`config.mk`:
```
export PLATFORM = ihp-sg13g2
export DESIGN_NAME = ps2_scancode_decoder
export DESIGN_NICKNAME = d
export VERILOG_FILES = /design/src/rtl/ps2_kbd_pkg.sv /design/src/rtl/ps2_ascii_lut.sv /design/src/rtl/ps2_scancode_decoder.sv
export SDC_FILE = /design/constraint.sdc
export NUM_CORES = 1
export LEC_CHECK = 0
export BUFFER_PORTS_ARGS = -buffer_cell sg13g2_buf_4
export CORE_MARGIN = 20
export CORE_UTILIZATION = 55
export DETAILED_ROUTE_END_ITERATION = 12
export GPL_ROUTABILITY_DRIVEN = 0
export PLACE_DENSITY_LB_ADDON = 0.2
export SKIP_CTS_REPAIR_TIMING = 1
export SYNTH_ARGS = -nofsm -noshare
export SYNTH_HDL_FRONTEND = slang
export SYNTH_HIERARCHICAL = 1
export SYNTH_SLANG_ARGS = --single-unit
export TNS_END_PERCENT = 30
```
`constraint.sdc`:
```
create_clock -name inclock -period 2.5 [get_ports inclock]
set_clock_uncertainty 0.15 [all_clocks]
set_input_delay 0.125 -clock inclock [delete_from_list [all_inputs] [get_ports inclock]]
set_output_delay 0.125 -clock inclock [all_outputs]
set_load 0.1 [all_outputs]
```
`src/rtl/ps2_kbd_pkg.sv`:
```
// Shared PS/2 Set-2 decoder types: parser states, prefix/modifier codes, scan-code table.
// Pure declarations; no latency or backpressure of its own.
package ps2_kbd_pkg;

    typedef enum logic [1:0] {
        ST_IDLE    = 2'd0,
        ST_EXT     = 2'd1,
        ST_BRK     = 2'd2,
        ST_EXT_BRK = 2'd3
    } parse_state_e;

    localparam logic [7:0] SC_EXT    = 8'hE0;
    localparam logic [7:0] SC_BRK    = 8'hF0;
    localparam logic [7:0] SC_LSHIFT = 8'h12;
    localparam logic [7:0] SC_RSHIFT = 8'h59;
    localparam logic [7:0] SC_CAPS   = 8'h58;

    typedef enum logic [1:0] {
        CLS_NONE   = 2'd0,
        CLS_LETTER = 2'd1,
        CLS_DIGIT  = 2'd2,
        CLS_FIXED  = 2'd3
    } key_class_e;

    // base = unshifted character, alt = uppercase letter or US shifted digit symbol
    typedef struct packed {
        key_class_e cls;
        logic [7:0] base;
        logic [7:0] alt;
    } lut_entry_t;

    function automatic lut_entry_t sc_lookup(input logic [7:0] code);
        lut_entry_t e;
        e = '{cls: CLS_NONE, base: 8'h00, alt: 8'h00};
        case (code)
            8'h1C: e = '{CLS_LETTER, 8'h61, 8'h41};
            8'h32: e = '{CLS_LETTER, 8'h62, 8'h42};
            8'h21: e = '{CLS_LETTER, 8'h63, 8'h43};
            8'h23: e = '{CLS_LETTER, 8'h64, 8'h44};
            8'h24: e = '{CLS_LETTER, 8'h65, 8'h45};
            8'h2B: e = '{CLS_LETTER, 8'h66, 8'h46};
            8'h34: e = '{CLS_LETTER, 8'h67, 8'h47};
            8'h33: e = '{CLS_LETTER, 8'h68, 8'h48};
            8'h43: e = '{CLS_LETTER, 8'h69, 8'h49};
            8'h3B: e = '{CLS_LETTER, 8'h6A, 8'h4A};
            8'h42: e = '{CLS_LETTER, 8'h6B, 8'h4B};
            8'h4B: e = '{CLS_LETTER, 8'h6C, 8'h4C};
            8'h3A: e = '{CLS_LETTER, 8'h6D, 8'h4D};
            8'h31: e = '{CLS_LETTER, 8'h6E, 8'h4E};
            8'h44: e = '{CLS_LETTER, 8'h6F, 8'h4F};
            8'h4D: e = '{CLS_LETTER, 8'h70, 8'h50};
            8'h15: e = '{CLS_LETTER, 8'h71, 8'h51};
            8'h2D: e = '{CLS_LETTER, 8'h72, 8'h52};
            8'h1B: e = '{CLS_LETTER, 8'h73, 8'h53};
            8'h2C: e = '{CLS_LETTER, 8'h74, 8'h54};
            8'h3C: e = '{CLS_LETTER, 8'h75, 8'h55};
            8'h2A: e = '{CLS_LETTER, 8'h76, 8'h56};
            8'h1D: e = '{CLS_LETTER, 8'h77, 8'h57};
            8'h22: e = '{CLS_LETTER, 8'h78, 8'h58};
            8'h35: e = '{CLS_LETTER, 8'h79, 8'h59};
            8'h1A: e = '{CLS_LETTER, 8'h7A, 8'h5A};
            8'h45: e = '{CLS_DIGIT,  8'h30, 8'h29};
            8'h16: e = '{CLS_DIGIT,  8'h31, 8'h21};
            8'h1E: e = '{CLS_DIGIT,  8'h32, 8'h40};
            8'h26: e = '{CLS_DIGIT,  8'h33, 8'h23};
            8'h25: e = '{CLS_DIGIT,  8'h34, 8'h24};
            8'h2E: e = '{CLS_DIGIT,  8'h35, 8'h25};
            8'h36: e = '{CLS_DIGIT,  8'h36, 8'h5E};
            8'h3D: e = '{CLS_DIGIT,  8'h37, 8'h26};
            8'h3E: e = '{CLS_DIGIT,  8'h38, 8'h2A};
            8'h46: e = '{CLS_DIGIT,  8'h39, 8'h28};
            8'h29: e = '{CLS_FIXED,  8'h20, 8'h20};
            8'h5A: e = '{CLS_FIXED,  8'h0D, 8'h0D};
            8'h66: e = '{CLS_FIXED,  8'h08, 8'h08};
            default: e = '{cls: CLS_NONE, base: 8'h00, alt: 8'h00};
        endcase
        return e;
    endfunction

endpackage

```
`src/rtl/ps2_ascii_lut.sv`:
```
// Combinational Set-2 make code to ASCII translation with Shift/Caps case rules.
// Zero latency; no flow control.
module ps2_ascii_lut
    import ps2_kbd_pkg::*;
(
    input  logic [7:0] code_i,
    input  logic       shift_i,
    input  logic       caps_i,
    output logic [7:0] ascii_o,
    output logic       mapped_o
);

    lut_entry_t entry;

    always_comb begin
        entry    = sc_lookup(code_i);
        ascii_o  = 8'h00;
        mapped_o = 1'b1;
        case (entry.cls)
            CLS_LETTER: ascii_o = (shift_i ^ caps_i) ? entry.alt : entry.base;
            CLS_DIGIT:  ascii_o = shift_i ? entry.alt : entry.base;
            CLS_FIXED:  ascii_o = entry.base;
            default:    mapped_o = 1'b0;
        endcase
    end

endmodule

```
`src/rtl/ps2_scancode_decoder.sv`:
```
// PS/2 Set-2 scan-code parser with Shift/Caps tracking feeding an FWFT ASCII FIFO.
// Strobe in cycle N -> character at the head in N+1; no backpressure upstream, full FIFO drops and flags overflow.
module ps2_scancode_decoder
    import ps2_kbd_pkg::*;
#(
    parameter int FIFO_DEPTH = 8,
    parameter int PTR_W      = 3
) (
    input  logic       inclock,
    input  logic       resetn,
    input  logic [7:0] ps2_key_data,
    input  logic       ps2_key_pressed,
    input  logic       rd_en,
    output logic [7:0] ascii_out,
    output logic       key_valid,
    output logic       fifo_full,
    output logic       overflow,
    output logic       shift_active,
    output logic       caps_lock,
    output logic [7:0] last_make_code
);

    localparam logic [PTR_W:0]   DEPTH_C = (PTR_W + 1)'(FIFO_DEPTH);
    localparam logic [PTR_W:0]   CNT_ONE = (PTR_W + 1)'(1);
    localparam logic [PTR_W-1:0] PTR_ONE = PTR_W'(1);

    parse_state_e state_q, state_d;
    logic         lshift_q, lshift_d;
    logic         rshift_q, rshift_d;
    logic         caps_q, caps_d;
    logic [7:0]   last_make_q, last_make_d;
    logic         overflow_q, overflow_d;

    logic [7:0]       mem_q [FIFO_DEPTH];
    logic [PTR_W-1:0] wr_ptr_q, wr_ptr_d;
    logic [PTR_W-1:0] rd_ptr_q, rd_ptr_d;
    logic [PTR_W:0]   count_q, count_d;

    logic       make_vld;
    logic       brk_vld;
    logic       is_modifier;
    logic       wr_req;
    logic       do_wr;
    logic       do_rd;
    logic       full;
    logic [7:0] lut_ascii;
    logic       lut_mapped;

    // Translation uses the registered modifiers, i.e. the state before this byte.
    ps2_ascii_lut u_lut (
        .code_i   (ps2_key_data),
        .shift_i  (lshift_q | rshift_q),
        .caps_i   (caps_q),
        .ascii_o  (lut_ascii),
        .mapped_o (lut_mapped)
    );

    always_ff @(posedge inclock) begin
        if (!resetn) begin
            state_q     <= ST_IDLE;
            lshift_q    <= 1'b0;
            rshift_q    <= 1'b0;
            caps_q      <= 1'b0;
            last_make_q <= 8'h00;
            overflow_q  <= 1'b0;
            wr_ptr_q    <= '0;
            rd_ptr_q    <= '0;
            count_q     <= '0;
        end else begin
            state_q     <= state_d;
            lshift_q    <= lshift_d;
            rshift_q    <= rshift_d;
            caps_q      <= caps_d;
            last_make_q <= last_make_d;
            overflow_q  <= overflow_d;
            wr_ptr_q    <= wr_ptr_d;
            rd_ptr_q    <= rd_ptr_d;
            count_q     <= count_d;
        end
    end

    // Storage needs no reset: the head is masked while the FIFO is empty.
    always_ff @(posedge inclock) begin
        if (do_wr) begin
            mem_q[wr_ptr_q] <= lut_ascii;
        end
    end

    always_comb begin
        state_d  = state_q;
        make_vld = 1'b0;
        brk_vld  = 1'b0;
        if (ps2_key_pressed) begin
            case (state_q)
                ST_IDLE: begin
                    if (ps2_key_data == SC_EXT) begin
                        state_d = ST_EXT;
                    end else if (ps2_key_data == SC_BRK) begin
                        state_d = ST_BRK;
                    end else begin
                        make_vld = 1'b1;
                    end
                end
                ST_EXT:  state_d = (ps2_key_data == SC_BRK) ? ST_EXT_BRK : ST_IDLE;
                ST_BRK: begin
                    brk_vld = 1'b1;
                    state_d = ST_IDLE;
                end
                ST_EXT_BRK: state_d = ST_IDLE;
                default:    state_d = ST_IDLE;
            endcase
        end
    end

    always_comb begin
        lshift_d    = lshift_q;
        rshift_d    = rshift_q;
        caps_d      = caps_q;
        last_make_d = last_make_q;
        is_modifier = (ps2_key_data == SC_LSHIFT) || (ps2_key_data == SC_RSHIFT) ||
                      (ps2_key_data == SC_CAPS);
        if (make_vld) begin
            last_make_d = ps2_key_data;
            if (ps2_key_data == SC_LSHIFT) lshift_d = 1'b1;
            if (ps2_key_data == SC_RSHIFT) rshift_d = 1'b1;
            if (ps2_key_data == SC_CAPS)   caps_d   = ~caps_q;
        end
        if (brk_vld) begin
            if (ps2_key_data == SC_LSHIFT) lshift_d = 1'b0;
            if (ps2_key_data == SC_RSHIFT) rshift_d = 1'b0;
        end
    end

    always_comb begin
        full       = (count_q == DEPTH_C);
        wr_req     = make_vld && !is_modifier && lut_mapped;
        do_rd      = rd_en && (count_q != '0);
        // A pop in the same cycle frees the slot, so a write at full still lands.
        do_wr      = wr_req && (!full || do_rd);
        overflow_d = overflow_q | (wr_req && !do_wr);
        wr_ptr_d   = do_wr ? (wr_ptr_q + PTR_ONE) : wr_ptr_q;
        rd_ptr_d   = do_rd ? (rd_ptr_q + PTR_ONE) : rd_ptr_q;
        count_d    = count_q;
        if (do_wr && !do_rd) begin
            count_d = count_q + CNT_ONE;
        end else if (do_rd && !do_wr) begin
            count_d = count_q - CNT_ONE;
        end
    end

    assign key_valid      = (count_q != '0);
    assign ascii_out      = key_valid ? mem_q[rd_ptr_q] : 8'h00;
    assign fifo_full      = full;
    assign overflow       = overflow_q;
    assign shift_active   = lshift_q | rshift_q;
    assign caps_lock      = caps_q;
    assign last_make_code = last_make_q;

endmodule

```
Word-level counts from Yosys, hierarchy flattened
Memory sizes are Yosys's and may differ from the RTL's. A register that Yosys moved wholly into a read port is not among the register bits.
Cells that the tools add are included.
{"block": "totals", "register_bits": 24, "mem_bits_rw": 64, "romBits": 2048, "in_bits": 12, "elab_cells": 83, "mem_count": 2}
{"name": "(no name shown)", "depth": 128, "width": 16, "rd": 1, "rd_ports_with_merged_regs": 0, "wr": 0, "line_no": "ps2_kbd_pkg.sv:35", "rtl": "case (code)"}
{"name": "mem_q", "depth": 8, "width": 8, "rd": 1, "rd_ports_with_merged_regs": 1, "wr": 1, "line_no": "ps2_scancode_decoder.sv:34", "rtl": "logic [7:0] mem_q [FIFO_DEPTH];"}
{"block": "classes", "add_sub_neg": 4, "n_eq_ne": 13, "n_mux": 30, "bitwise_logic": 4, "reduce_logical": 21}
{"op": "two-way mux 8 bit", "n": 3}
{"op": "case mux 8 bit (3 select lines)", "n": 1}
{"op": "two-way mux 18 bit", "n": 1}
{"op": "two-way mux 1 bit", "n": 17}
{"op": "equality test 8 x 7 -> 1 bit (second input constant)", "n": 2}
{"op": "equality test 8 bit (second input constant)", "n": 2}
{"op": "equality test 2 bit (second input constant)", "n": 4}
{"op": "equality test 8 x 5 -> 1 bit (second input constant)", "n": 1}
{"op": "two-way mux 4 bit", "n": 2}
{"op": "logical AND 1 bit", "n": 7}
{"op": "adder 3 x 1 -> 3 bit (second input constant)", "n": 2}
{"op": "two-way mux 2 bit", "n": 3}
{"op": "two-way mux 3 bit", "n": 2}
{"op": "case mux 2 bit (3 select lines)", "n": 1}
{"op": "adder 4 x 1 -> 4 bit (second input constant)", "n": 1}
{"op": "equality test 2 x 1 -> 1 bit (second input constant)", "n": 2}
{"op": "equality test 4 bit (second input constant)", "n": 1}
{"op": "logical NOT 1 bit", "n": 4}
{"op": "AND reduction 2 bit", "n": 2}
{"op": "nonzero test 4 bit", "n": 1}
{"op": "subtractor 4 x 1 -> 4 bit (second input constant)", "n": 1}
{"op": "logical OR 1 bit", "n": 3}
{"op": "!= test 3 bit (second input constant)", "n": 1}
{"op": "OR reduction 3 bit", "n": 1}
{"op": "6 further kinds", "n": 7}

Longest topological paths before layout
Gate-level depths: netlist of the first run.
{"block": "logic_depth", "depth_word": 12, "mapped_depth": 15}

Modules after synthesis
Netlist of the first run, hierarchy kept.
{"module": "ps2_scancode_decoder", "n_inst": 1, "cells_per_inst": 358, "area_per_inst_um2": 8083.2, "seq_area_each_um2": 4458.0}
{"module": "ps2_ascii_lut", "n_inst": 1, "cells_per_inst": 231, "area_per_inst_um2": 2229.3, "seq_area_each_um2": 0.0}

Least setup slack after synthesis of the first run
OpenSTA, ideal clock, no wires.
{"block": "synth_timing", "path_type": "register -> register", "from": "register rshift_q", "to": "memory mem_q[5][1]", "setup_ns": 0.118, "arrival_ns": 1.610, "slack_ns": 0.622, "path_stages_with_launch": 12, "path_buffers": 2, "synth_period_minus_slack_ns": 1.878, "path_cell_list": "dfrbpq_1 inv_1 nand2_1 buf_1 o21ai_1 a22oi_1 nor3_1 a21o_1 a22oi_1 nor2_1 buf_1 mux2_1"}
{"block": "synth_between", "elab_chain_cells": 4}
{"element": "from (decl)", "line_no": "ps2_scancode_decoder.sv:29", "rtl": "logic rshift_q, rshift_d;"}
{"element": "from (signal assigned)", "line_no": "ps2_scancode_decoder.sv:72", "rtl": "rshift_q <= rshift_d;"}
{"element": "bitwise OR 1 bit *"}
{"element": "net shift_active", "line_no": "ps2_scancode_decoder.sv:18", "rtl": "output logic shift_active,"}
{"element": "bitwise XOR 1 bit", "line_no": "ps2_ascii_lut.sv:20", "rtl": "CLS_LETTER: ascii_o = (shift_i ^ caps_i) ? entry.alt : entry.base;"}
{"element": "two-way mux 8 bit", "line_no": "ps2_ascii_lut.sv:20"}
{"element": "case mux 8 bit (3 select lines) *", "line_no": "ps2_ascii_lut.sv:19", "rtl": "case (entry.cls)"}
{"element": "net lut_ascii[1]", "line_no": "ps2_scancode_decoder.sv:46", "rtl": "logic [7:0] lut_ascii;"}
{"element": "to (decl)", "line_no": "ps2_scancode_decoder.sv:34"}
Mark *: on every way through the listed nets, which the timed path passes. The rest lies on a longest branch.

Worst setup path in the final report of the first run
{"block": "layout_timing", "from": "input ps2_key_data[5]", "to": "memory mem_q[0][4]"}
{"element": "from (decl)", "line_no": "ps2_scancode_decoder.sv:11", "rtl": "input logic [7:0] ps2_key_data,"}
{"element": "memory read (128 x 16 bit) *"}
{"element": "two-way mux 18 bit *", "line_no": "ps2_kbd_pkg.sv:35"}
{"element": "equality test 2 x 1 -> 1 bit / equality test 2 bit (equally long branches)", "line_no": "ps2_ascii_lut.sv:19"}
{"element": "OR reduction 3 bit (no line) *"}
{"element": "two-way mux 1 bit *", "line_no": "ps2_ascii_lut.sv:19"}
{"element": "net lut_mapped", "line_no": "ps2_scancode_decoder.sv:47", "rtl": "logic lut_mapped;"}
{"element": "logical AND 1 bit *", "line_no": "ps2_scancode_decoder.sv:136", "rtl": "wr_req = make_vld && !is_modifier && lut_mapped;"}
{"element": "logical AND 1 bit *", "line_no": "ps2_scancode_decoder.sv:139", "rtl": "do_wr = wr_req && (!full || do_rd);"}
{"element": "two-way mux 1 bit *", "line_no": "ps2_scancode_decoder.sv:84", "rtl": "if (do_wr) begin"}
{"element": "two-way mux 1 bit (not written as such) *", "line_no": "ps2_scancode_decoder.sv:85", "rtl": "mem_q[wr_ptr_q] <= lut_ascii;"}
Marked as above.

==> results list, run 1 <==
- Peak supply drop: 3.18 mV
- After the first detailed-routing iteration, the DRC count stood at 308.
* Fin nets: 759
* Top cell types by occurrence after synthesis: sg13g2_dfrbpq_1, sg13g2_mux2_1, sg13g2_nor2_1
- For this run, the register share of the synthesized area comes to 0.432.
* Clock edge transition at the registers on the reported setup and hold paths: 0.03 ns
- The sequential cells in the finished layout cover a total of 0.00446 mm².
- Proportion of netlist area held by the largest area contributor: 0.432
* Unrepaired setup endpoints after global routing: no
* Overall die width: 177 µm
* Routed length on Metal4: 848 µm
- Clock sink total: 91
* Count of warnings emitted by yosys: 4
* Critical setup path kind: input pin to register
- Predominant post-synthesis flop cell: sg13g2_dfrbpq_1
- The later pin in the worst-skew pair is clocked with a latency of 0.34 ns.
- Worst hold-check path type: input pin to register
- Violations in the final reports: fanout limit
* Core box area: 0.0180 mm²
* Final hold viol count: 0
- Relative to the synthesized area, the layout overhead comes to 14.6%.
- Number of iterations in the first detailed-routing pass: 5
- Using the TritonRoute via totals, the vias-per-cell ratio works out to 6.31.
- Site Rows: 35
- Counting along the longest clock path gives a buffer depth of 2.
* Area of the multi-input gates: 0.00512 mm²
- The worst setup path is captured at a register.
- At the worst endpoint, the required time is 2.57 ns.
* Final setup vio count: 0
- Detailed routing inserted a total of 4735 vias.
- The H-tree was split into 4 levels.
- TritonCTS built the clock tree.
- Result of the run: complete, but fails checks
- The filler cells instantiated in the layout total 886.
* DRC violation count after routing: 0
* Worst rel slew slack: 0.811
- After synthesis, the cell types taking the most area are sg13g2_dfrbpq_1, sg13g2_mux2_1, sg13g2_mux4_1.
- Across all hold checks on the routed design, the worst slack comes to 0.0400 ns.
- TritonCTS created 17 clock buffers.
- Top-level I/O count: 33
- Final wirelength: 18900 µm
- For the worst setup path, the data arrival time is 2.16 ns.
* Initial core utilization: 0.572
- Of all nets on the critical path, the largest fanout is 8.
- Final core utilization: 0.655
- Largest net degree at the start of global routing: 17
- Of the available clock period, the critical path in the final layout requires 0.839.
* Die footprint: 0.0313 mm²
- Pwr Density: 294 mW/mm²
- Once layout is complete, the cells apart from fillers number 750.
* Static leakage: 453 nW
* Root buf cell: sg13g2_buf_4
- Counting flops and latches in the post-synthesis netlist gives 91.
- Average size of a mapped cell: 17.5 µm²
- Number of antenna-violating nets in the routed design: 0
* Area fraction in compound gates after synthesis: 0.100
- Final max-slew violation count: 0
* XOR/XNOR share of the synthesized area: 0.00704
* Mux share of post-synthesis cell area: 0.203
- # placed instances: 722
* Netlist area before placement: 0.0103 mm²
* Well Taps: 0
- Of the cells placed in the final design, the portion with a size suffix greater than 1 is 0.0827.
- For this block, wires on Metal2 add up to 9450 µm.
* Total negative slack: 0 ns
- CP startpoint kind: input pin
- For this run, the total global-route usage over all layers was measured as 0.0836.
* Syn Inst Count: 589
* Count of maximum capacitance violations: 0
* Highest clock rate: 0.477 GHz
- The max-fanout violation count is 1.
* Global-route congestion overflow total: 0
* Vias in the first global route: 4917
- Global-route wire length before repair: 30700 µm
- HPWL after DPL: 14500 µm
* Total inserted antenna cells: 0
* Actual transition at the worst max-transition pin: 0.474 ns
- Input/output buffers: 32
- The die is 177 µm tall.
- Of the total synthesized cell area, the portion taken by AND, OR, NAND and NOR gates is 0.186.
- In the post-synthesis netlist, the cell with the most instances is sg13g2_dfrbpq_1.
- Main combinational cell family by area after synthesis: multiplexers
* Cell type contributing the most total cell area after synthesis: sg13g2_dfrbpq_1
* Netlist cell types: 38
- After detailed routing, the average wire length per cell comes to 25.2 µm.
- Number of antenna violations at the first check in global routing: 0
- Detailed routing placed a total of 8610 µm of wire on Metal3.
- The clock period could shrink to 2.10 ns.
==> power by group <==
| part | total (mW) | internal (mW) | switching, mW |
|---|---|---|---|
| Clock | 0.852 | 0.488 | 0.364 |
| Combinational | 0.538 | 0.213 | 0.326 |
| Sequential | 2.09 | 2.05 | 0.0359 |
| Total | 3.48 | 2.75 | 0.725 |
==> worst max-delay path: stages <==
cell             delay, ns
sg13g2_buf_4          0.08
sg13g2_buf_1          0.10
sg13g2_nor2b_1        0.27
sg13g2_a22oi_1        0.12
sg13g2_nor3_1         0.12
sg13g2_a221oi_1       0.09
sg13g2_or2_1          0.17
sg13g2_nand2_1        0.05
sg13g2_nand3_1        0.08
sg13g2_a221oi_1       0.16
sg13g2_buf_1          0.20
sg13g2_nand4_1        0.20
sg13g2_buf_1          0.21
sg13g2_mux2_1         0.17
==> routing by layer <==
metal | vias up | global-route usage | part of all wire
Metal3 | 172 | 0.135 | 0.46
Metal4 | 2 | 0 | 0.045
Metal1 | 2390 | - | -
Metal5 | - | 0 | 0.00016
Metal2 | 2171 | 0.207 | 0.50
==> cells by family after synthesis <==
kind of cell           after synthesis
AND/OR/NAND/NOR                    214
AO/OA/AOI/OAI                      104
multiplexers                        98
XOR/XNOR                             5
other                                2
flip-flops                          91
buffers and inverters               75
==> cell usage in the layout, fill, tap and decap left out, types with 4 or more instances in the layout <==
master / count
sg13g2_nor3_1: 14
sg13g2_or2_1: 5
sg13g2_dlygate4sd3_1: 6
sg13g2_a22oi_1: 15
sg13g2_or4_1: 4
sg13g2_o21ai_1: 41
sg13g2_nor2b_1: 11
sg13g2_inv_1: 26
sg13g2_nor2b_2: 6
sg13g2_a21oi_1: 34
sg13g2_nand2_1: 39
sg13g2_and2_1: 20
sg13g2_buf_4: 33
sg13g2_nand2b_1: 26
sg13g2_buf_8: 16
sg13g2_a221oi_1: 7
sg13g2_buf_1: 63
sg13g2_nand3b_1: 5
sg13g2_nand4_1: 12
sg13g2_a21o_1: 7
sg13g2_mux2_1: 82
sg13g2_nand3_1: 17
sg13g2_dfrbpq_1: 91
sg13g2_nor2_1: 44
sg13g2_mux4_1: 16
sg13g2_tiehi: 91
==> flip-flops by register name, indices dropped and copies added (netlist names), named ones only <==
register	cells
caps_lock	1
count_q	4
last_make_code	8
lshift_q	1
mem_q	64
overflow	1
rd_ptr_q	3
rshift_q	1
state_q	2
wr_ptr_q	3
==> final timing paths <==
path,startpoint,end,slack (ns),cells after the start
setup / recovery,ps2_key_data[5],mem_q[0][4],0.40,14
hold / removal,ps2_key_data[6],last_make_code[6],0.04,4
setup reg to reg,lshift_q,mem_q[7][1],0.56,11
hold reg to reg,overflow,overflow,0.16,2
==> area by class of cell <==
| cell class | instances | area share |
|---|---|---|
| tie cells | 92 | 0.0565 |
| repair buffers | 103 | 0.0878 |
| multi-input cells | 421 | 0.433 |
| inverters | 21 | 0.00967 |
| clock inverters | 5 | 0.00230 |
| clock buffers | 17 | 0.0332 |
| flip-flops and latches | 91 | 0.377 |
==> per-stage QoR <==
| step | total power, mW | area [µm²] | setup WS (ns) |
|---|---|---|---|
| 6_report | 3.48 | 11800 | 0.403 |
| 5_1_grt | 3.60 | 11800 | 0.268 |
| 4_1_cts | 3.50 | 11700 | 0.432 |
| 3_5_place_dp | 2.64 | 11300 | 0.0803 |
| 3_3_place_gp | 2.63 | 11300 | 0.133 |
| 2_1_floorplan | 2.51 | 11000 | 0.622 |
Note: power is estimated with default switching activity, not from simulation.
==> inputs of run 2 (changes only) <==
--- a/config.mk
+++ b/config.mk
@@ -5,6 +5,7 @@
 export SDC_FILE = /design/constraint.sdc
 export NUM_CORES = 1
 export LEC_CHECK = 0
+export ABC_AREA = 1
 export BUFFER_PORTS_ARGS = -buffer_cell sg13g2_buf_4
 export CORE_MARGIN = 20
 export CORE_UTILIZATION = 55
==> constraint.sdc (replaced) <==
create_clock -name inclock -period 1.8 [get_ports inclock]
set_clock_uncertainty 0.15 [all_clocks]
set_input_delay 0.09 -clock inclock [delete_from_list [all_inputs] [get_ports inclock]]
set_output_delay 0.09 -clock inclock [all_outputs]
set_load 0.1 [all_outputs]
==> run 2 against run 1 <==
  * Largest cell class unchanged
  * The run still ends with fanout limit unresolved
  * Critical path type unchanged
  * Final area rose by 6.6%
  * Power increased by 57%
  * First-iteration DRC count rose by 20%
==> results list, run 2 <==
* Metal3 wire len: 8580 µm (-0.31%)
* Netlist area before placement: 0.00990 mm² (-4.0%)
* Final instance count without filler cells: 985 (+31%)
- The most critical setup path has its endpoint at count_q[3].
- The worst-skew pair later-pin latency is 0.33 ns (about the same).
* Leading cell types by total area after synthesis: sg13g2_dfrbpq_1, sg13g2_o21ai_1, sg13g2_nand2_1
* Vias in the first global route: 5465 (+11%)
* Total chip power: 5.47 mW (+57%)
* CTS tree: done
* Core box area: 0.0172 mm² (-4.6%)
* Site Rows: 34 (-2.9%)
* Worst Setup SP: ps2_key_data[0]
- The fraction of layout cells with a size suffix above 1 is 0.144 (+0.0615).
* Critical setup path kind: input pin to register
- The proportion of power drawn by combinational gates was 0.235 (+0.080).
- Global-route congestion overflow total: 0 (unchanged)
- Iter 0 DRT Violations: 371 (+20%)
* Clock share of power: 0.220 (-0.025)
- Root buf cell: sg13g2_buf_4
* Number of H-tree branching levels: 4 (unchanged)
* Top-level I/O count: 33 (unchanged)
- Global-route wire length before repair: 32900 µm (+7.3%)
- Post-synthesis sequential area ratio: 0.451 (+0.0182)
- The power per standard cell area was 434 mW/mm² (+47%).
* Metal2 WL: 10700 µm (+14%)
- Count of maximum capacitance violations: 0 (unchanged)
- Number of antenna violations at the first check in global routing: 0 (unchanged)
* Overall die width: 174 µm (-1.6%)
* Netlist cell types: 35 (-7.9%)
* Clock sink total: 91 (unchanged)
- The sequential cell fraction of total power came to 0.544 (-0.056).
- Proportion of netlist area held by the largest area contributor: 0.451 (+0.0182)
- Actual transition at the worst max-transition pin: 0.238 ns (-0.236 ns)
* Leading cell types in the layout, fill and taps excluded: sg13g2_nand2_1, sg13g2_o21ai_1, sg13g2_buf_1
* Internal Pwr Total: 4.01 mW (+46%)
- Cell type contributing the most total cell area after synthesis: sg13g2_dfrbpq_1
* Final max-slew violation count: 0 (unchanged)
- The max-fanout violation count was 1 (unchanged).
* Reg-to-reg critical path endpoint: count_q[3]
- The mean cell area of the mapped netlist is 13.5 µm² (-23%).
- The worst-case vdd ir drop is 6.97 mV (+120%).
- Fin area: 0.0126 mm² (+6.6%)
- Crit end category: register
- # placed instances: 945 (+31%)
- Violations in the final reports: fanout limit
* Worst hold-check path type: input pin to register
* Most frequently used cell type in the post-synthesis netlist: sg13g2_nand2_1
* Proportion of total power due to net switching: 0.266 (+0.0576)
- Die boundary height: 174 µm (-1.6%)
- The clock-pin transition on the worst setup and hold timing paths was 0.04 ns (about the same).
- Net Switching: 1.45 mW (+100%)
- The total vias in the final route was 5623 (+19%).
- Total inserted antenna cells: 0 (unchanged)
- Clock period minus worst slack: 1.74 ns
- For this run, the leading register cell type out of synthesis is sg13g2_dfrbpq_1.
- Mean routed wirelength per cell: 20.8 µm (-18%)
- CP startpoint kind: input pin
- The final net count is 994 (+31%).
- The number of buffers added on ports is 32 (unchanged).
- The number of instances in the synthesized netlist was 732 (+24%).
- Source of the worst register-to-register timing path: count_q[0]
* Max reg flops: 64 (unchanged)
* Final wirelength: 20500 µm (+8.3%)
- The data required time of the worst path came to 1.86 ns (-0.71 ns).
- Final hold viol count: 0 (unchanged)
- The CTS buffer count is 17 (unchanged).
- mem_q holds more flip-flops than any other register.
- The worst-case reg-to-reg path depth is 14 (+3).
- The post-DP HPWL came to 16000 µm (+11%).
- Die footprint: 0.0303 mm² (-3.1%)
* Number of fill cells in the layout: 826 (-6.8%)
* Static leakage: 361 nW (-20%)
* Area Overhead vs Synth: 27.3%
- The overall track demand over capacity in global routing came to 0.0902 (+0.00662).
- Worst rel slew slack: 0.905 (+0.0942)
- The total length of routed Metal4 wires is 1160 µm (+37%).
- Share of the cycle needed by the critical path after routing: 0.967
* Placed standard-cell area: 0.0118 mm² (+4.4%)
- Worst Path Max Fanout: 7 (-1)
- Setup slack on the worst flop-to-flop path: 0.17 ns (-0.39 ns)
- The clock tree buffer depth came to 2 (unchanged).
- Post-synthesis register bit count: 91 (unchanged)
- The final antenna-violating net count came to 0 (unchanged).
* Initial core utilization: 0.575 (+0.00312)
* Result of the run: complete, but fails checks
* Largest net degree at the start of global routing: 17 (unchanged)
- Number of iterations in the first detailed-routing pass: 4 (-1)
- For this run, the top clock speed supported by timing is 0.575 GHz.
- Most frequent standard cell in the layout excluding fill and tap cells: sg13g2_nand2_1
* CP Data Arrival Time: 1.80 ns (-0.36 ns)
- The number of tap cells added at floorplan is 0 (unchanged).
- By count the netlist is led by sg13g2_nand2_1, sg13g2_o21ai_1, sg13g2_dfrbpq_1.
- The routed via count divided by cell count is 5.71 (-9.6%).
- DRC violation count after routing: 0 (unchanged)
- Count of warnings emitted by yosys: 4 (unchanged)
* Final setup vio count: 0 (unchanged)
[run 2: cell types whose count changed after synthesis, moves of 16 or more]
cell / before / now
sg13g2_mux4_1: 16 / 0
sg13g2_and2_1: 20 / 0
sg13g2_nand2_1: 39 / 149
sg13g2_o21ai_1: 41 / 125
sg13g2_inv_1: 21 / 79
sg13g2_mux2_1: 82 / 8
sg13g2_a21oi_1: 34 / 58
[run 2: cell type report]
class                      count  area, µm²  area share
timing repair buffer         175       1910       0.152
inverter                      89        523      0.0415
clock buffer                  17        392      0.0311
tie                           92        668      0.0530
multi-input combinational    516       4620       0.366
clock inverter                 5       27.2     0.00216
sequential                    91       4460       0.354
[run 2: metal layers]
metal / vias to the layer above / share of wire / GRT usage
Metal5: - / 0 / 0
Metal4: 0 / 0.057 / 0.00385
Metal3: 207 / 0.42 / 0.138
Metal2: 2523 / 0.52 / 0.231
Metal1: 2893 / - / -
[run 2: cells by family (layout without fill, tap and decap cells)]
logic type             Yosys count  count (layout)  synth area share
buffers and inverters          123             286            0.0902
other                            2              92           0.00147
XOR/XNOR                         1               1           0.00147
AO/OA/AOI/OAI                  202             202             0.190
AND/OR/NAND/NOR                305             305             0.251
multiplexers                     8               8            0.0147
flip-flops                      91              91             0.451
[run 2: worst min path at each step]
stage	from	endpoint	slack, ns	cells after the start
CTS	resetn	count_q[3]	-0.23	3
global placement	rshift_q	rshift_q	0.12	2
finish	ps2_key_data[6]	state_q[1]	0.08	7
global route	ps2_key_data[6]	state_q[0]	0.08	7
detailed placement	resetn	count_q[3]	0.13	3
floorplan	resetn	wr_ptr_q[2]	0.03	2
[run 2: worst max-delay path, stage by stage]
cell	delay (ns)
sg13g2_buf_4	0.08
sg13g2_inv_2	0.05
sg13g2_buf_8	0.08
sg13g2_nand2_2	0.04
sg13g2_nand2_1	0.05
sg13g2_nand3_1	0.10
sg13g2_nand2_1	0.08
sg13g2_nor2b_2	0.04
sg13g2_nor2b_1	0.07
sg13g2_nor2_1	0.05
sg13g2_nand2_1	0.05
sg13g2_nand2_2	0.05
sg13g2_nand2_1	0.05
sg13g2_nand2_2	0.06
sg13g2_nor2_2	0.07
sg13g2_nand3_1	0.17
sg13g2_inv_2	0.08
sg13g2_nand2_2	0.11
sg13g2_nor2_2	0.10
sg13g2_inv_1	0.04
sg13g2_nand2_1	0.04
sg13g2_nand2_1	0.08
sg13g2_nand3_1	0.06
sg13g2_nand2_1	0.06
sg13g2_nor2b_1	0.05
[run 2: stage by stage]
step | hold WS (ns) | setup TNS, ns | utilization | setup WS, ns
after floorplan | 0.0256 | -0.878 | - | -0.0651
after global placement | 0.123 | -8.94 | 0.685 | -0.186
after detailed placement | 0.125 | -13.54 | 0.685 | -0.293
after CTS | -0.226 | -0.0458 | 0.710 | -0.0176
after global routing | 0.0811 | -0.0486 | 0.732 | -0.0486
final | 0.0774 | 0 | 0.732 | 0.0599
[run 2: power by group through the flow]
stage | combinational [mW] | sequential, mW | clock (mW)
after floorplan | 0.815 | 3.03 | 0
after global placement | 1.17 | 3.00 | 0
after detailed placement | 1.20 | 3.00 | 0
after CTS | 1.21 | 2.97 | 1.23
after global routing | 1.40 | 2.99 | 1.30
final | 1.29 | 2.98 | 1.20
==> inputs of run 3 (changes only) <==
--- a/config.mk
+++ b/config.mk
@@ -5,7 +5,6 @@
 export SDC_FILE = /design/constraint.sdc
 export NUM_CORES = 1
 export LEC_CHECK = 0
-export ABC_AREA = 1
 export BUFFER_PORTS_ARGS = -buffer_cell sg13g2_buf_4
 export CORE_MARGIN = 20
 export CORE_UTILIZATION = 55
==> run 3 against run 2 <==
  * Critical endpoint is now mem_q[0][4]
  * Critical path type unchanged
  * Sequential share of layout area grew 0.31 points
  * The flow still finishes with violations (fanout limit)
  * Utilization is 4.0 points lower
  * Largest power group unchanged
  * Fmax rose by 3.7%
==> results list, run 3 (synthesis results as in run 1) <==
- The remaining design rule violation count came to 0 (unchanged).
- Worst hold slack after final layout: 0.0132 ns (-0.0642 ns)
* Routed length on Metal4: 1050 µm (-10%)
* Number of antenna violations at the first check in global routing: 0 (unchanged)
* Highest clock rate: 0.596 GHz (+3.7%)
* Final core utilization: 0.692 (-0.0399)
* Number of fill cells in the layout: 872 (+5.6%)
- Placed standard-cell area: 0.0119 mm² (+1.1%)
* Worst Path Max Fanout: 8 (+1)
- The deepest level of the CTS H-tree came to 4 (unchanged).
- Worst skew pair latency: 0.34 ns (about the same)
* Number of buffers on the longest clock path: 2 (unchanged)
- The number of design-rule violations left by the first detailed-router iteration was 308 (-17%).
* CP Data Arrival Time: 1.74 ns (-0.06 ns)
- Die boundary height: 177 µm (+1.6%)
- The worst hold path belongs to the class input pin to register.
- The post-DP HPWL came to 15500 µm (-3.2%).
- The max-fanout violation count came to 1 (unchanged).
* Metal3 wire len: 8220 µm (-4.1%)
* Final max-slew violation count: 0 (unchanged)
- Final wirelength: 20200 µm (-1.3%)
- Register with the most flip-flops: mem_q
- The number of sinks handled by clock tree synthesis is 91 (unchanged).
- Unrepaired setup endpoints after global routing: no
* Most congested layer reported by global routing: Metal2
- The routed length on Metal2 came to 10900 µm (+1.9%).
- Metal2 global-route usage: 0.236 (+0.00513)
- Global-route congestion overflow total: 0 (unchanged)
- The transition time at the pin with the least slew margin is 0.326 ns (+0.0878 ns).
* Mean routed wirelength per cell: 24.8 µm (+20%)
- Well Taps: 0 (unchanged)
- Initial core utilization: 0.572 (-0.00312)
* Global-route wire length before repair: 32000 µm (-2.8%)
- The number of endpoints failing setup at the final stage was 0 (unchanged).
- The clock period minus final worst setup slack came to 1.68 ns (-0.0627 ns).
* Total Routing Usage GR: 0.0880 (-0.00218)
* Clock edge transition at the registers on the reported setup and hold paths: 0.04 ns (about the same)
* Detail-routed via count per cell: 6.00 (+5.1%)
- Die footprint: 0.0313 mm² (+3.2%)
- The number of flip-flops in the largest register was 64 (unchanged).
- The total area of multi-input combinational cells is 0.00512 mm² (+11%).
* Crit end category: register
- The post-route standard cell area excluding fillers is 0.0125 mm² (-0.92%).
- The sequential cell area in the final layout is 0.00446 mm² (about the same).
- Share of the cycle needed by the critical path after routing: 0.932 (-0.0348)
- Vias in the first global route: 4965 (-9.1%)
* Most frequent standard cell in the layout excluding fill and tap cells: sg13g2_buf_1
- The final count of hold timing violations came to 0 (unchanged).
- The leakage power was 415 nW (+15%).
- The overall power of the completed layout is 4.89 mW (-10%).
* Metal4 GRT Util: 0.00190 (-0.00195)
- Ratio of cells with drive above 1 in the final layout: 0.114 (-0.0298)
- CP startpoint kind: input pin
- The checks that failed: fanout limit.
- The data required time of the worst path is 1.86 ns (about the same).
- Total inserted antenna cells: 0 (unchanged)
- In the layout the commonest cells are sg13g2_buf_1, sg13g2_dfrbpq_1, sg13g2_tiehi.
- Fin nets: 822 (-17%)
- By startpoint and endpoint, the worst setup path is classified as input pin to register.
- Metal3 Usage GRT: 0.128 (-0.00998)
- The floorplan row count was 35 (+2.9%).
* Result of the run: complete, but fails checks
- Number of antenna-violating nets in the routed design: 0 (unchanged)
- CTS Buf Count: 17 (unchanged)
- The tree is rooted in a sg13g2_buf_4.
* Peak supply drop: 3.13 mV (-55%)
* Input/output buffers: 32 (unchanged)
- The horizontal die dimension was 177 µm (+1.6%).
- The placeable core region came to 0.0180 mm² (+4.8%).
* Top-level I/O count: 33 (unchanged)
- CTS tree: done
- Largest net degree at the start of global routing: 17 (unchanged)
* Count of maximum capacitance violations: 0 (unchanged)
* Number of iterations in the first detailed-routing pass: 4 (unchanged)
- Relative to the synthesized area, the layout overhead comes to 21.1%.
- Pwr Density: 392 mW/mm² (-9.7%)
- The total vias in the final route is 4879 (-13%).
- Worst rel slew slack: 0.870 (-0.0350)
[run 3: per-stage QoR]
step	std cells	setup TNS, ns	setup WS [ns]
CTS	805	0	0.0319
finish	813	0	0.123
global route	813	0	0.0482
global placement	783	-7.79	-0.154
floorplan	679	0	0.0442
detailed placement	783	-10.18	-0.189
[run 3: report_power, final]
part | switching, mW | internal [mW]
Clock | 0.517 | 0.678
Combinational | 0.469 | 0.335
Sequential | 0.0430 | 2.85
[run 3: area by class of cell]
class	instances	share of cell area
multi-input cells	421	0.410
flip-flops and latches	91	0.357
repair buffers	166	0.136
tie cells	92	0.0535
clock buffers	17	0.0314
inverters	21	0.00916
clock inverters	5	0.00218
[run 3: path summary, 6_finish.rpt]
kind                        start           to  slack (ns)  depth (start not counted)
setup / recovery  ps2_key_data[3]  mem_q[0][4]        0.12                         14
hold / removal    ps2_key_data[0]     rshift_q        0.01                          5
setup reg to reg         rshift_q  mem_q[7][1]        0.23                         11
hold reg to reg          overflow     overflow        0.14                          2
[run 3: routing by layer]
metal / up-vias / part of all wire
Metal1: 2508 / -
Metal2: 2195 / 0.54
Metal3: 176 / 0.41
Metal4: 0 / 0.052
Metal5: - / 0
[run 3: worst max-delay path, cell delays in order]
cell	delay [ns]
sg13g2_buf_4	0.09
sg13g2_buf_1	0.11
sg13g2_nand3b_1	0.17
sg13g2_nor2_1	0.10
sg13g2_o21ai_1	0.12
sg13g2_nand4_1	0.09
sg13g2_nand3_1	0.10
sg13g2_nand2_1	0.05
sg13g2_nand3_1	0.07
sg13g2_a221oi_1	0.11
sg13g2_buf_2	0.16
sg13g2_nand4_1	0.17
sg13g2_buf_4	0.15
sg13g2_mux2_1	0.15
